<file path="src/rtl/cond_eval_arbiter.sv">
// Round-robin arbiter sharing one sign/zero condition evaluator among NUM_REQ requesters.
// Optional statistics counters are enabled by defining COND_ARB_STATS_EN.
module cond_eval_arbiter #(
  parameter int unsigned NUM_REQ = 4,
  parameter int unsigned WIDTH   = 16,
  parameter int unsigned ID_W    = 3
) (
  input  logic                       clk_i,
  input  logic                       rst_i,
  input  logic [NUM_REQ-1:0]         req_valid_i,
  output logic [NUM_REQ-1:0]         req_ready_o,
  input  logic [NUM_REQ*WIDTH-1:0]   req_num_i,
  input  logic [NUM_REQ*3-1:0]       req_cond_i,
  output logic                       rsp_valid_o,
  input  logic                       rsp_ready_i,
  output logic [ID_W-1:0]            rsp_id_o,
  output logic                       rsp_taken_o,
  output logic                       rsp_lt0_o,
  output logic                       rsp_eq0_o
`ifdef COND_ARB_STATS_EN
  ,
  output logic [15:0]                stat_evals_o,
  output logic [15:0]                stat_taken_o
`endif
);

  typedef enum logic [1:0] {
    S_IDLE = 2'd0,
    S_EVAL = 2'd1,
    S_RESP = 2'd2
  } state_e;

  state_e            state_q;
  logic [ID_W-1:0]   ptr_q;
  logic [ID_W-1:0]   id_q;
  logic [WIDTH-1:0]  num_q;
  logic [2:0]        cond_q;

  logic              found;
  int unsigned       win_int;
  logic [ID_W-1:0]   win_id;
  logic [ID_W-1:0]   ptr_d;
  logic              eval_lt;
  logic              eval_eq;
  logic              eval_gt;
  logic              eval_taken;

  // Round-robin scan starting at ptr_q; first valid requester wins.
  always_comb begin
    found   = 1'b0;
    win_int = 0;
    for (int unsigned k = 0; k < NUM_REQ; k++) begin
      int unsigned idx;
      idx = int'(ptr_q) + k;
      if (idx >= NUM_REQ) idx = idx - NUM_REQ;
      if (!found && req_valid_i[idx]) begin
        found   = 1'b1;
        win_int = idx;
      end
    end
    win_id = ID_W'(win_int);
  end

  always_comb begin
    req_ready_o = '0;
    if (state_q == S_IDLE && found) req_ready_o[win_int] = 1'b1;
  end

  always_comb begin
    eval_lt    = num_q[WIDTH-1];
    eval_eq    = (num_q == '0);
    eval_gt    = ~eval_lt & ~eval_eq;
    eval_taken = |(cond_q & {eval_lt, eval_eq, eval_gt});
    ptr_d      = (id_q == ID_W'(NUM_REQ - 1)) ? '0 : id_q + ID_W'(1);
  end

  always_ff @(posedge clk_i) begin
    if (rst_i) begin
      state_q     <= S_IDLE;
      ptr_q       <= '0;
      id_q        <= '0;
      num_q       <= '0;
      cond_q      <= '0;
      rsp_valid_o <= 1'b0;
      rsp_id_o    <= '0;
      rsp_taken_o <= 1'b0;
      rsp_lt0_o   <= 1'b0;
      rsp_eq0_o   <= 1'b0;
`ifdef COND_ARB_STATS_EN
      stat_evals_o <= '0;
      stat_taken_o <= '0;
`endif
    end else begin
      case (state_q)
        S_IDLE: begin
          if (found) begin
            num_q   <= req_num_i[win_int*WIDTH +: WIDTH];
            cond_q  <= req_cond_i[win_int*3 +: 3];
            id_q    <= win_id;
            state_q <= S_EVAL;
          end
        end
        S_EVAL: begin
          rsp_valid_o <= 1'b1;
          rsp_id_o    <= id_q;
          rsp_taken_o <= eval_taken;
          rsp_lt0_o   <= eval_lt;
          rsp_eq0_o   <= eval_eq;
`ifdef COND_ARB_STATS_EN
          stat_evals_o <= stat_evals_o + 16'd1;
          if (eval_taken) stat_taken_o <= stat_taken_o + 16'd1;
`endif
          state_q     <= S_RESP;
        end
        S_RESP: begin
          // Response fields hold until consumed; pointer advances past the served id.
          if (rsp_ready_i) begin
            rsp_valid_o <= 1'b0;
            ptr_q       <= ptr_d;
            state_q     <= S_IDLE;
          end
        end
        default: state_q <= S_IDLE;
      endcase
    end
  end

endmodule
</file>
<file path="config.mk">
export PLATFORM = ihp-sg13g2
export DESIGN_NAME = cond_eval_arbiter
export DESIGN_NICKNAME = d
export VERILOG_FILES = /design/src/rtl/cond_eval_arbiter.sv
export SDC_FILE = /design/constraint.sdc
export NUM_CORES = 1
export LEC_CHECK = 0
export ABC_AREA = 1
export BUFFER_PORTS_ARGS = -buffer_cell sg13g2_buf_2
export CORE_UTILIZATION = 55
export CTS_BUF_LIST = sg13g2_buf_4
export DETAILED_ROUTE_END_ITERATION = 7
export PLACE_DENSITY = 0.85
export SLEW_MARGIN = 0
export SYNTH_ARGS = -nofsm -noshare
export SYNTH_HDL_FRONTEND = slang
export SYNTH_SLANG_ARGS = --single-unit
</file>
<file path="constraint.sdc">
create_clock -name clk_i -period 2.1 [get_ports clk_i]
set_input_delay 0.21 -clock clk_i [delete_from_list [all_inputs] [get_ports clk_i]]
set_output_delay 0.21 -clock clk_i [all_outputs]
set_load 0.02 [all_outputs]
</file>
==> metrics.csv, run 1 <==
stage;metric;value;unit
placement;port_buffer_count;93;
finish;diodes;0;
sta;holdWs;0.164;ns
clock_network;cts_buffer_depth;2;
critical_path;arrival_time_of_the_worst_setup_path;1.67;ns
logic_synthesis;area_fraction_in_compound_gates_after_synthesis;0.0664;
floorplanning;die_width;128;um
global_route;globalRoute.totalOverflow;0;
global_route;grt.total_usage;0.0982;
logic_synthesis;combinational_family_with_the_most_area_after_synthesis;simple AND/OR/NAND/NOR gates;
sta;drv_fanout;0;
pwr;ir_drop;0.00370;V
logic_synthesis;postSynthCellCount;403;
global_route;pin_count_of_the_biggest_net_entering_global_routing;9;
pwr;leakage;170;nW
floorplanning;die_outline_area;16300;um2
drt;drt-total-wl;11.5;mm
clock_network;cts.reportedPaths.clkPinSlew;0.04;ns
sta;finClkSkew;0.00648;ns
critical_path;crit_start;ptr_q[0];
floorplanning;starting_density_of_the_core;0.566;
pwr;total_power;2.03;mW
clock_network;worst_skew_pair.late_latency;0.23;ns
drt;antenna_violating_nets_left;0;
finish;finalNetCount;638;
logic_synthesis;syn_avg_cell_area;11.7;um2
placement;post_detailed_placement_half_perimeter_wirelength;9.68;mm
sta;post-route-min-period;1.88;ns
logic_synthesis;synth_mux_area_frac;0;
critical_path;cpPeakStageDelay;0.24;ns
critical_path;timing_worst_setup_path_type;reg2out;
drt;drt_iter0_markers;253;
drt;metal4WireLength;603;um
clock_network;clock_tree.htree_level_count;3;
sta;rsz0062_at_grt;no;
logic_synthesis;combined_area_of_all_synthesized_cells;4730;um2
critical_path;cp.required;1.89;ns
drt;via_per_inst;5.40;
placement;place.detailed.instances;540;
critical_path;critical_path.cell_chain;buf_2, xnor2_1, nor2_1, nor2_1, nand2_1, nand3_1, nand2_2, nor2_2, buf_2, nor2b_1, buf_2;
sta;max_freq;532;MHz
clock_network;clock_tree.root_cell;sg13g2_buf_4;
floorplanning;core-area;8360;um2
drt;routed_wire_length_per_instance;20.6;um
placement;place_worst_setup_slack;0.263;ns
logic_synthesis;ys_seq_elements;34;
critical_path;critPathMostFrequentCell;sg13g2_buf_2;
placement;gpl.final_weighted_congestion;0.456;
sta;slew_violations;0;
floorplanning;vertical_die_dimension;128;um
pwr;powerDensity;334;nW/um2
sta;post_route_setup_tns;0;ns
logic_synthesis;synth-xor-area-share;0.00921;
floorplanning;fp-row-count;24;
critical_path;worstReg2RegStart;ptr_q[0];
outcome;run_status;complete, no violations;
logic_synthesis;synthFlopType;sg13g2_dfrbpq_1;
finish;instances_no_fill;559;
floorplanning;tap-cell-count;0;
finish;fraction_of_final_layout_cells_with_drive_strength_greater_than_1;0.216;
hold_path;timing.hold.worst.start;rst_i;
global_route;first_global_vias;2827;
critical_path;crit_path_end_kind;output port;
global_route;grt_pass1_wl;17.7;mm
logic_synthesis;synth.yosys.seq_area_share;0.352;
logic_synthesis;synth_simple_gate_area_share;0.502;
critical_path;cp.buffers_inverters;3;
critical_path;worst_path_dominant_cell_family;simple AND/OR/NAND/NOR gates;
sta;setup_viol_count_final;0;
global_route;grt_antenna_before_repair;0;
logic_synthesis;synthDistinctLibCells;26;
job;max_cap_viol_count;0;
clock_network;tritoncts_clock_tree;built;
logic_synthesis;synth-warning-count;1;
finish;syn_to_final_growth;28.2;%
critical_path;crit_slowest_cell;sg13g2_dfrbpq_1;
drt;route.layer.metal2.wl;6.04;mm
finish;layout.cells.most_common;sg13g2_nand2_1;
sta;worst_slew_margin_relative_to_its_limit;0.895;
drt;detailroute.wirelength.metal3;4.89;mm
clock_network;number_of_sinks_driven_by_the_clock_tree;34;
sta;tightestPinTransition;0.263;ns
drt;number_of_remaining_drc_errors;0;
critical_path;timing.critical_path.from_type;register;
floorplanning;io_pins;94;
hold_path;hold_class;in2reg;
sta;final_min_period_over_clock_period;0.895;
sta;fin_ws;0.220;ns
drt;firstDrtPassIters;4;
sta;hold_viol;0;
drt;dr_total_vias;3016;
clock_network;cts-buffers-inserted;9;
critical_path;critical_path.max_fanout;8;
finish;final_cell_mix;sg13g2_nand2_1, sg13g2_buf_2, sg13g2_nand3_1, sg13g2_nor2_1, sg13g2_nor2b_1;
[synthesized netlist by cell type, types with 2 or more instances]
library cell     count  share of area
sg13g2_a21oi_1      20          0.038
sg13g2_buf_1        11          0.017
sg13g2_buf_2         7          0.013
sg13g2_buf_4         3         0.0092
sg13g2_dfrbpq_1     34           0.35
sg13g2_inv_1        20          0.023
sg13g2_nand2_1     108           0.17
sg13g2_nand2_2       3         0.0069
sg13g2_nand2b_1      3         0.0058
sg13g2_nand3_1      57           0.11
sg13g2_nand3b_1      3         0.0081
sg13g2_nand4_1       2         0.0046
sg13g2_nor2_1       51          0.078
sg13g2_nor2_2        5          0.012
sg13g2_nor2b_1      45          0.086
sg13g2_nor3_1        5         0.0096
sg13g2_nor4_1        4         0.0092
sg13g2_o21ai_1      13          0.025
sg13g2_xor2_1        2         0.0061
[cells by family (layout without fill, tap and decap cells)]
kind of cell,after synthesis,after routing
AO/OA/AOI/OAI,34,34
AND/OR/NAND/NOR,288,288
XOR/XNOR,3,3
flip-flops,34,34
buffers and inverters,43,166
other,1,34
[final timing paths]
check / depth (start not counted) / end / slack (ns)
worst max-delay path: 11 / req_ready_o[1] / 0.22
worst min-delay path: 2 / rsp_valid_o / 0.16
worst max register to register: 16 / num_q[2] / 0.28
worst min register to register: 2 / rsp_valid_o / 0.30
[routing by layer]
metal / vias up / share of wire / GRT usage
Metal1: 1592 / - / -
Metal2: 1330 / 0.52 / 0.258
Metal3: 94 / 0.42 / 0.146
Metal4: 0 / 0.052 / 0.00206
Metal5: - / 0 / 0
[final cells by class]
class | instances | area (um2)
Clock inverter | 6 | 32.7
Timing Repair Buffer | 130 | 1140
Inverter | 21 | 118
Multi-Input combinational cell | 325 | 2730
Fill cell | 445 | 2300
Sequential cell | 34 | 1670
Tie cell | 34 | 247
Clock buffer | 9 | 131
[through the flow]
stage | area, um2 | utilization
after floorplan | 4970 | -
after global placement | 5860 | 0.701
after detailed placement | 5860 | 0.701
after CTS | 6030 | 0.721
after global routing | 6060 | 0.725
final | 6060 | 0.725
[worst register-to-register path, stage by stage (launching register included)]
cell and delay, ns:
sg13g2_dfrbpq_1 0.24, sg13g2_buf_2 0.15, sg13g2_xnor2_1 0.14, sg13g2_nand2_1 0.09, sg13g2_nand2_2 0.07, sg13g2_nor2_2 0.04, sg13g2_nor2_1 0.10, sg13g2_inv_1 0.06
sg13g2_nand2_2 0.09, sg13g2_buf_1 0.16, sg13g2_buf_1 0.17, sg13g2_nand3_1 0.11, sg13g2_nand2_1 0.06, sg13g2_nor2_1 0.05, sg13g2_nor2b_1 0.08, sg13g2_nor2b_1 0.06
sg13g2_nor2b_1 0.05
[report_power, final]
part,internal [mW],switching [mW],total [mW]
sequential,1.00,0.0384,1.04
clock,0.165,0.163,0.328
combinational,0.269,0.387,0.656
[state kept, by name (all words and copies together) (netlist names), 2 cells and up]
name,cells
cond_q,3
rsp_id_o,3
id_q,3
ptr_q,3
num_q,16
state_q,2
[repair_timing]
action	CTS	global route
setup buffers	0	4
gates resized for setup	0	3
hold buffers	0	0
setup endpoints to repair	0	5
No activity file was read; power rests on OpenSTA's default activity.
==> run 2, diff against run 1 <==
--- a/config.mk
+++ b/config.mk
@@ -7,6 +7,7 @@
 export LEC_CHECK = 0
 export ABC_AREA = 1
 export BUFFER_PORTS_ARGS = -buffer_cell sg13g2_buf_2
+export CORE_MARGIN = 20
 export CORE_UTILIZATION = 55
 export CTS_BUF_LIST = sg13g2_buf_4
 export DETAILED_ROUTE_END_ITERATION = 7
==> constraint.sdc (replaced) <==
create_clock -name clk_i -period 2.1 [get_ports clk_i]
set_input_delay 0.315 -clock clk_i [delete_from_list [all_inputs] [get_ports clk_i]]
set_output_delay 0.315 -clock clk_i [all_outputs]
set_load 0.02 [all_outputs]
==> metrics.csv, run 2 (synthesis results as in run 1) <==
stage;metric;value;unit;change
drt;metal4WireLength;541;um;-10%
clock_network;clock_tree.htree_level_count;3;;unchanged
global_route;grt.total_usage;0.0925;;-0.00561
drt;dr_total_vias;2991;;-0.83%
drt;antenna_violating_nets_left;0;;unchanged
pwr;leakage;150;nW;-12%
clock_network;cts_buffer_depth;2;;unchanged
floorplanning;io_pins;94;;unchanged
clock_network;cts_hold_buffers;0;;unchanged
sta;post-route-min-period;1.93;ns;+0.0538 ns
critical_path;crit_start;ptr_q[0];;
drt;number_of_remaining_drc_errors;0;;unchanged
sta;tightestPinTransition;0.269;ns;+0.00590 ns
placement;post_detailed_placement_half_perimeter_wirelength;10.1;mm;+4.2%
sta;final_min_period_over_clock_period;0.921;;+0.0256
finish;largest_register_by_flop_count;num_q;;
floorplanning;vertical_die_dimension;133;um;+3.9%
global_route;first_global_vias;3026;;+7.0%
finish;layout.cells.most_common;sg13g2_nand2_1;;
clock_network;worst_skew_pair.late_latency;0.22;ns;about the same
critical_path;crit_path_end_kind;output port;;
critical_path;cp.required;1.78;ns;-0.11 ns
finish;final.fill_count;428;;-3.8%
drt;routed_wire_length_per_instance;21.1;um;+2.3%
global_route;pin_count_of_the_biggest_net_entering_global_routing;9;;unchanged
sta;post_route_setup_tns;0;ns;unchanged
floorplanning;fp-row-count;23;;-4.2%
drt;via_per_inst;5.40;;about the same
drt;drt_iter0_markers;178;;-30%
floorplanning;starting_density_of_the_core;0.590;;+0.0246
placement;port_buffer_count;93;;unchanged
critical_path;arrival_time_of_the_worst_setup_path;1.62;ns;-0.05 ns
sta;slew_violations;0;;unchanged
critical_path;critical_path.max_fanout;8;;unchanged
clock_network;number_of_sinks_driven_by_the_clock_tree;34;;unchanged
finish;diodes;0;;unchanged
sta;finClkSkew;0.00537;ns;-0.00111 ns
clock_network;tritoncts_clock_tree;built;;
clock_network;cts-buffers-inserted;9;;unchanged
pwr;ir_drop;0.00482;V;+30%
global_route;globalRoute.totalOverflow;0;;unchanged
floorplanning;die_width;133;um;+3.9%
placement;place_area;5830;um2;-0.59%
finish;multi_input_area;2730;um2;-0.13%
clock_network;cts.reportedPaths.clkPinSlew;0.04;ns;about the same
outcome;run_status;complete, no violations;;
finish;finalNetCount;633;;-0.78%
drt;firstDrtPassIters;4;;unchanged
pwr;powerDensity;333;nW/um2;-0.23%
hold_path;hold_class;in2reg;;
placement;gpl.final_weighted_congestion;0.573;;+26%
critical_path;r2r_setup_slk;0.26;ns;-0.02 ns
critical_path;reg2reg_to;num_q[14];;
critical_path;cp-endpoint;req_ready_o[2];;
sta;drv_fanout;0;;unchanged
floorplanning;tap-cell-count;0;;unchanged
critical_path;worstReg2RegStart;ptr_q[0];;
job;max_cap_viol_count;0;;unchanged
finish;fraction_of_final_layout_cells_with_drive_strength_greater_than_1;0.213;;-0.00346
finish;seq_area;1670;um2;+0.11%
finish;syn_to_final_growth;27.3;%;
global_route;grt_antenna_before_repair;0;;unchanged
finish;final_cell_mix;sg13g2_nand2_1, sg13g2_buf_2, sg13g2_nand3_1, sg13g2_nor2_1, sg13g2_nor2b_1;;
drt;drt-total-wl;11.7;mm;+1.4%
sta;hold_viol;0;;unchanged
sta;worst_slew_margin_relative_to_its_limit;0.893;;-0.00235
sta;setup_viol_count_final;0;;unchanged
critical_path;reg2reg_depth;16;;unchanged
drt;detailroute.wirelength.metal3;5.08;mm;+3.7%
floorplanning;core-area;8010;um2;-4.2%
sta;rsz0062_at_grt;no;;
sta;max_freq;517;MHz;-2.8%
critical_path;timing.critical_path.from_type;register;;
finish;largest_register_ff_count;16;;unchanged
clock_network;clock_tree.root_cell;sg13g2_buf_4;;
floorplanning;die_outline_area;17600;um2;+8.0%
global_route;grt_pass1_wl;18.4;mm;+3.9%
finish;final_design_area_no_fill;6020;um2;-0.72%
critical_path;timing_worst_setup_path_type;reg2out;;
drt;route.layer.metal2.wl;6.08;mm;+0.68%
[run 2: through the flow]
stage	util	hold WS, ns	power, mW	worst slack, ns	instances
6_report	0.751	0.290	2.01	0.166	554
5_1_grt	0.751	0.286	2.13	0.00904	554
4_1_cts	0.748	0.286	2.00	0.0169	551
3_5_place_dp	0.728	0.290	1.69	0.212	536
3_3_place_gp	0.728	0.282	1.67	0.255	536
2_1_floorplan	-	0.269	1.48	0.520	436
[run 2: worst max-delay path, stage by stage, from the launching register on]
cell and delay [ns]:
sg13g2_dfrbpq_2 0.23, sg13g2_buf_2 0.14, sg13g2_nand2_1 0.06, sg13g2_nand2_1 0.08
sg13g2_nand2_1 0.09, sg13g2_a21oi_1 0.10, sg13g2_nand2_1 0.08, sg13g2_nor2_1 0.10
sg13g2_buf_2 0.14, sg13g2_buf_1 0.18, sg13g2_nor3_1 0.08, sg13g2_buf_2 0.12
[run 2: cell type report]
type | count | share of cell area
Timing Repair Buffer | 125 | 0.182
Clock inverter | 6 | 0.00542
Inverter | 21 | 0.0196
Tie cell | 34 | 0.0410
Clock buffer | 9 | 0.0217
Multi-Input combinational cell | 325 | 0.453
Sequential cell | 34 | 0.277
[run 2: timing repair]
action / in CTS / in global routing
setup buffers: 0 / 3
gates resized for setup: 0 / 3
endpoints found under the setup margin: 0 / 11
[run 2: where the power goes]
group          internal, mW  switching, mW  total [mW]
logic                 0.263          0.381       0.643
clock network         0.165          0.155       0.321
registers              1.00         0.0387        1.04
[run 2: how the worst min path moves through the flow]
stage                     startpoint     endpoint  slack (ns)  cells past startpoint
after floorplan             ptr_q[2]     ptr_q[2]        0.27                      2
after global placement      ptr_q[2]     ptr_q[2]        0.28                      2
after detailed placement    ptr_q[2]     ptr_q[2]        0.29                      2
after CTS                      rst_i  rsp_valid_o        0.29                      2
after global routing           rst_i  rsp_valid_o        0.29                      2
final                          rst_i    cond_q[2]        0.29                      2
[run 2: per-layer routing]
layer   global-route usage  share of wire  vias up
Metal1                   -              -     1578
Metal2               0.240           0.52     1339
Metal3               0.143           0.43       74
Metal4                   0          0.046        0
Metal5                   0              0        -
==> run 3, diff against run 2 <==
--- a/config.mk
+++ b/config.mk
@@ -7,11 +7,12 @@
 export LEC_CHECK = 0
 export ABC_AREA = 1
 export BUFFER_PORTS_ARGS = -buffer_cell sg13g2_buf_2
+export CAP_MARGIN = 30
 export CORE_MARGIN = 20
-export CORE_UTILIZATION = 55
+export CORE_UTILIZATION = 54
 export CTS_BUF_LIST = sg13g2_buf_4
 export DETAILED_ROUTE_END_ITERATION = 7
-export PLACE_DENSITY = 0.85
+export PLACE_DENSITY = 0.83
 export SLEW_MARGIN = 0
 export SYNTH_ARGS = -nofsm -noshare
 export SYNTH_HDL_FRONTEND = slang
==> constraint.sdc (replaced) <==
create_clock -name clk_i -period 2 [get_ports clk_i]
set_input_delay 0.3 -clock clk_i [delete_from_list [all_inputs] [get_ports clk_i]]
set_output_delay 0.3 -clock clk_i [all_outputs]
set_load 0.02 [all_outputs]
==> metrics.csv, run 3 (synthesis results as in run 1) <==
stage;metric;value;unit;change
outcome;run_status;complete, no violations;;
drt;number_of_remaining_drc_errors;0;;unchanged
drt;firstDrtPassIters;4;;unchanged
floorplanning;tap-cell-count;0;;unchanged
clock_network;cts.reportedPaths.clkPinSlew;0.04;ns;about the same
sta;tightestPinTransition;0.239;ns;-0.0300 ns
critical_path;critical_path.max_fanout;8;;unchanged
pwr;total_power;2.11;mW;+5.0%
drt;routed_wire_length_per_instance;20.8;um;-1.4%
pwr;powerDensity;347;nW/um2;+4.2%
pwr;leakage;175;nW;+17%
sta;drv_fanout;0;;unchanged
clock_network;worst_skew_pair.late_latency;0.22;ns;about the same
drt;drt-total-wl;11.6;mm;-0.46%
critical_path;timing_worst_setup_path_type;reg2out;;
sta;final_min_period_over_clock_period;0.928;;
sta;post_route_setup_tns;0;ns;unchanged
sta;slew_violations;0;;unchanged
floorplanning;core-area;8450;um2;+5.4%
finish;final_cell_mix;sg13g2_nand2_1, sg13g2_buf_2, sg13g2_nand3_1, sg13g2_nor2_1, sg13g2_nor2b_1;;
clock_network;clock_tree.htree_level_count;3;;unchanged
finish;final_design_area_no_fill;6070;um2;+0.75%
critical_path;critical_path.cell_chain;buf_4, nand2_1, nand2_1, nand2_1, nand2_2, nor2_2, nor2_1, inv_1, nand2_2, buf_2, nand2_1, nor2_1, buf_2;;
critical_path;timing.critical_path.from_type;register;;
finish;diodes;0;;unchanged
global_route;pin_count_of_the_biggest_net_entering_global_routing;9;;unchanged
global_route;grt_antenna_before_repair;0;;unchanged
critical_path;cpPeakStageDelay;0.23;ns;about the same
sta;finClkSkew;0.00504;ns;-0.000334 ns
job;max_cap_viol_count;0;;unchanged
clock_network;cts_hold_buffers;0;;unchanged
hold_path;hold_class;in2reg;;
drt;antenna_violating_nets_left;0;;unchanged
clock_network;clock_tree.root_cell;sg13g2_buf_4;;
global_route;first_global_vias;2962;;-2.1%
critical_path;crit_path_end_kind;output port;;
floorplanning;fp-row-count;24;;+4.3%
sta;worst_slew_margin_relative_to_its_limit;0.905;;+0.0120
critical_path;crit_slowest_cell;sg13g2_dfrbpq_2;;
placement;place_area;5850;um2;+0.28%
drt;dr_total_vias;2973;;-0.60%
clock_network;cts-buffers-inserted;9;;unchanged
placement;post_detailed_placement_half_perimeter_wirelength;9.84;mm;-2.4%
global_route;grt_pass1_wl;18.1;mm;-1.6%
finish;finalNetCount;638;;+0.79%
placement;place_worst_setup_slack;0.169;ns;-0.0436 ns
placement;port_buffer_count;93;;unchanged
sta;setup_viol_count_final;0;;unchanged
drt;drt_iter0_markers;183;;+2.8%
drt;metal4WireLength;430;um;-21%
drt;route.layer.metal2.wl;6.11;mm;+0.56%
sta;post-route-min-period;1.86;ns;
drt;detailroute.wirelength.metal3;5.10;mm;+0.47%
finish;largest_register_ff_count;16;;unchanged
critical_path;cp.required;1.70;ns;-0.08 ns
clock_network;tritoncts_clock_tree;built;;
floorplanning;starting_density_of_the_core;0.560;;-0.0304
global_route;globalRoute.totalOverflow;0;;unchanged
critical_path;arrival_time_of_the_worst_setup_path;1.56;ns;-0.06 ns
sta;fin_ws;0.145;ns;-0.0212 ns
pwr;ir_drop;0.00364;V;-24%
clock_network;number_of_sinks_driven_by_the_clock_tree;34;;unchanged
clock_network;cts_buffer_depth;2;;unchanged
sta;max_freq;539;MHz;
placement;gpl.final_weighted_congestion;0.586;;+2.3%
floorplanning;die_width;134;um;+0.64%
floorplanning;io_pins;94;;unchanged
drt;via_per_inst;5.32;;-1.5%
finish;syn_to_final_growth;28.3;%;
finish;layout.cells.most_common;sg13g2_nand2_1;;
global_route;grt.total_usage;0.0906;;-0.00194
sta;hold_viol;0;;unchanged
floorplanning;die_outline_area;17800;um2;+1.3%
floorplanning;vertical_die_dimension;134;um;+0.64%
critical_path;critPathMostFrequentCell;sg13g2_nand2_1;;
finish;largest_register_by_flop_count;num_q;;
finish;fraction_of_final_layout_cells_with_drive_strength_greater_than_1;0.220;;+0.00704
[run 3: cell types whose count changed in the layout (fill, tap and decap cells not counted)]
cell and delta:
sg13g2_buf_1 +3, sg13g2_buf_2 +2, sg13g2_nor2_1 -2, sg13g2_nor2_2 +2, sg13g2_buf_4 +1, sg13g2_buf_8 -1, sg13g2_nor3_1 -1, sg13g2_nor3_2 +1
[run 3: worst paths after layout]
path / start / slack (ns) / cells past startpoint / end
setup / recovery: ptr_q[0] / 0.14 / 13 / req_ready_o[0]
setup reg to reg: ptr_q[0] / 0.23 / 17 / num_q[2]
hold reg to reg: ptr_q[2] / 0.30 / 2 / ptr_q[2]
hold / removal: rst_i / 0.26 / 2 / state_q[1]
[run 3: power by group]
part	internal, mW	switching (mW)
Sequential	1.05	0.0394
Clock	0.173	0.161
Combinational	0.279	0.401
[run 3: worst max-delay path, delay by kind of cell (launching register included)]
kind,cells,cell delay (ns)
buffers and inverters,4,0.42
DFF,1,0.23
and+or+nand+nor,9,0.68
[run 3: cell type report]
class / count / area [um2]
multi-input cells: 325 / 2740
fillers: 470 / 2380
flip-flops and latches: 34 / 1670
repair buffers: 130 / 1130
tie cells: 34 / 247
clock buffers: 9 / 131
inverters: 21 / 118
clock inverters: 6 / 32.7
[run 3: stage by stage]
| step | hold slack (ns) | utilization | cells |
|---|---|---|---|
| finish | 0.265 | 0.718 | 559 |
| global route | 0.256 | 0.718 | 559 |
| CTS | 0.264 | 0.712 | 555 |
| detailed placement | 0.291 | 0.692 | 540 |
| global placement | 0.287 | 0.692 | 540 |
| floorplan | 0.269 | - | 436 |
[run 3: layer usage]
layer	GRT usage	vias to the layer above	share of wire
Metal2	0.236	1295	0.52
Metal5	0	-	0
Metal3	0.139	86	0.44
Metal1	-	1592	-
Metal4	0	0	0.037
[run 3: what timing repair did]
action,4_1_cts,5_1_grt
resized for setup,1,7
setup endpoints to repair,2,8
setup buffers,0,4
pin swaps,0,2
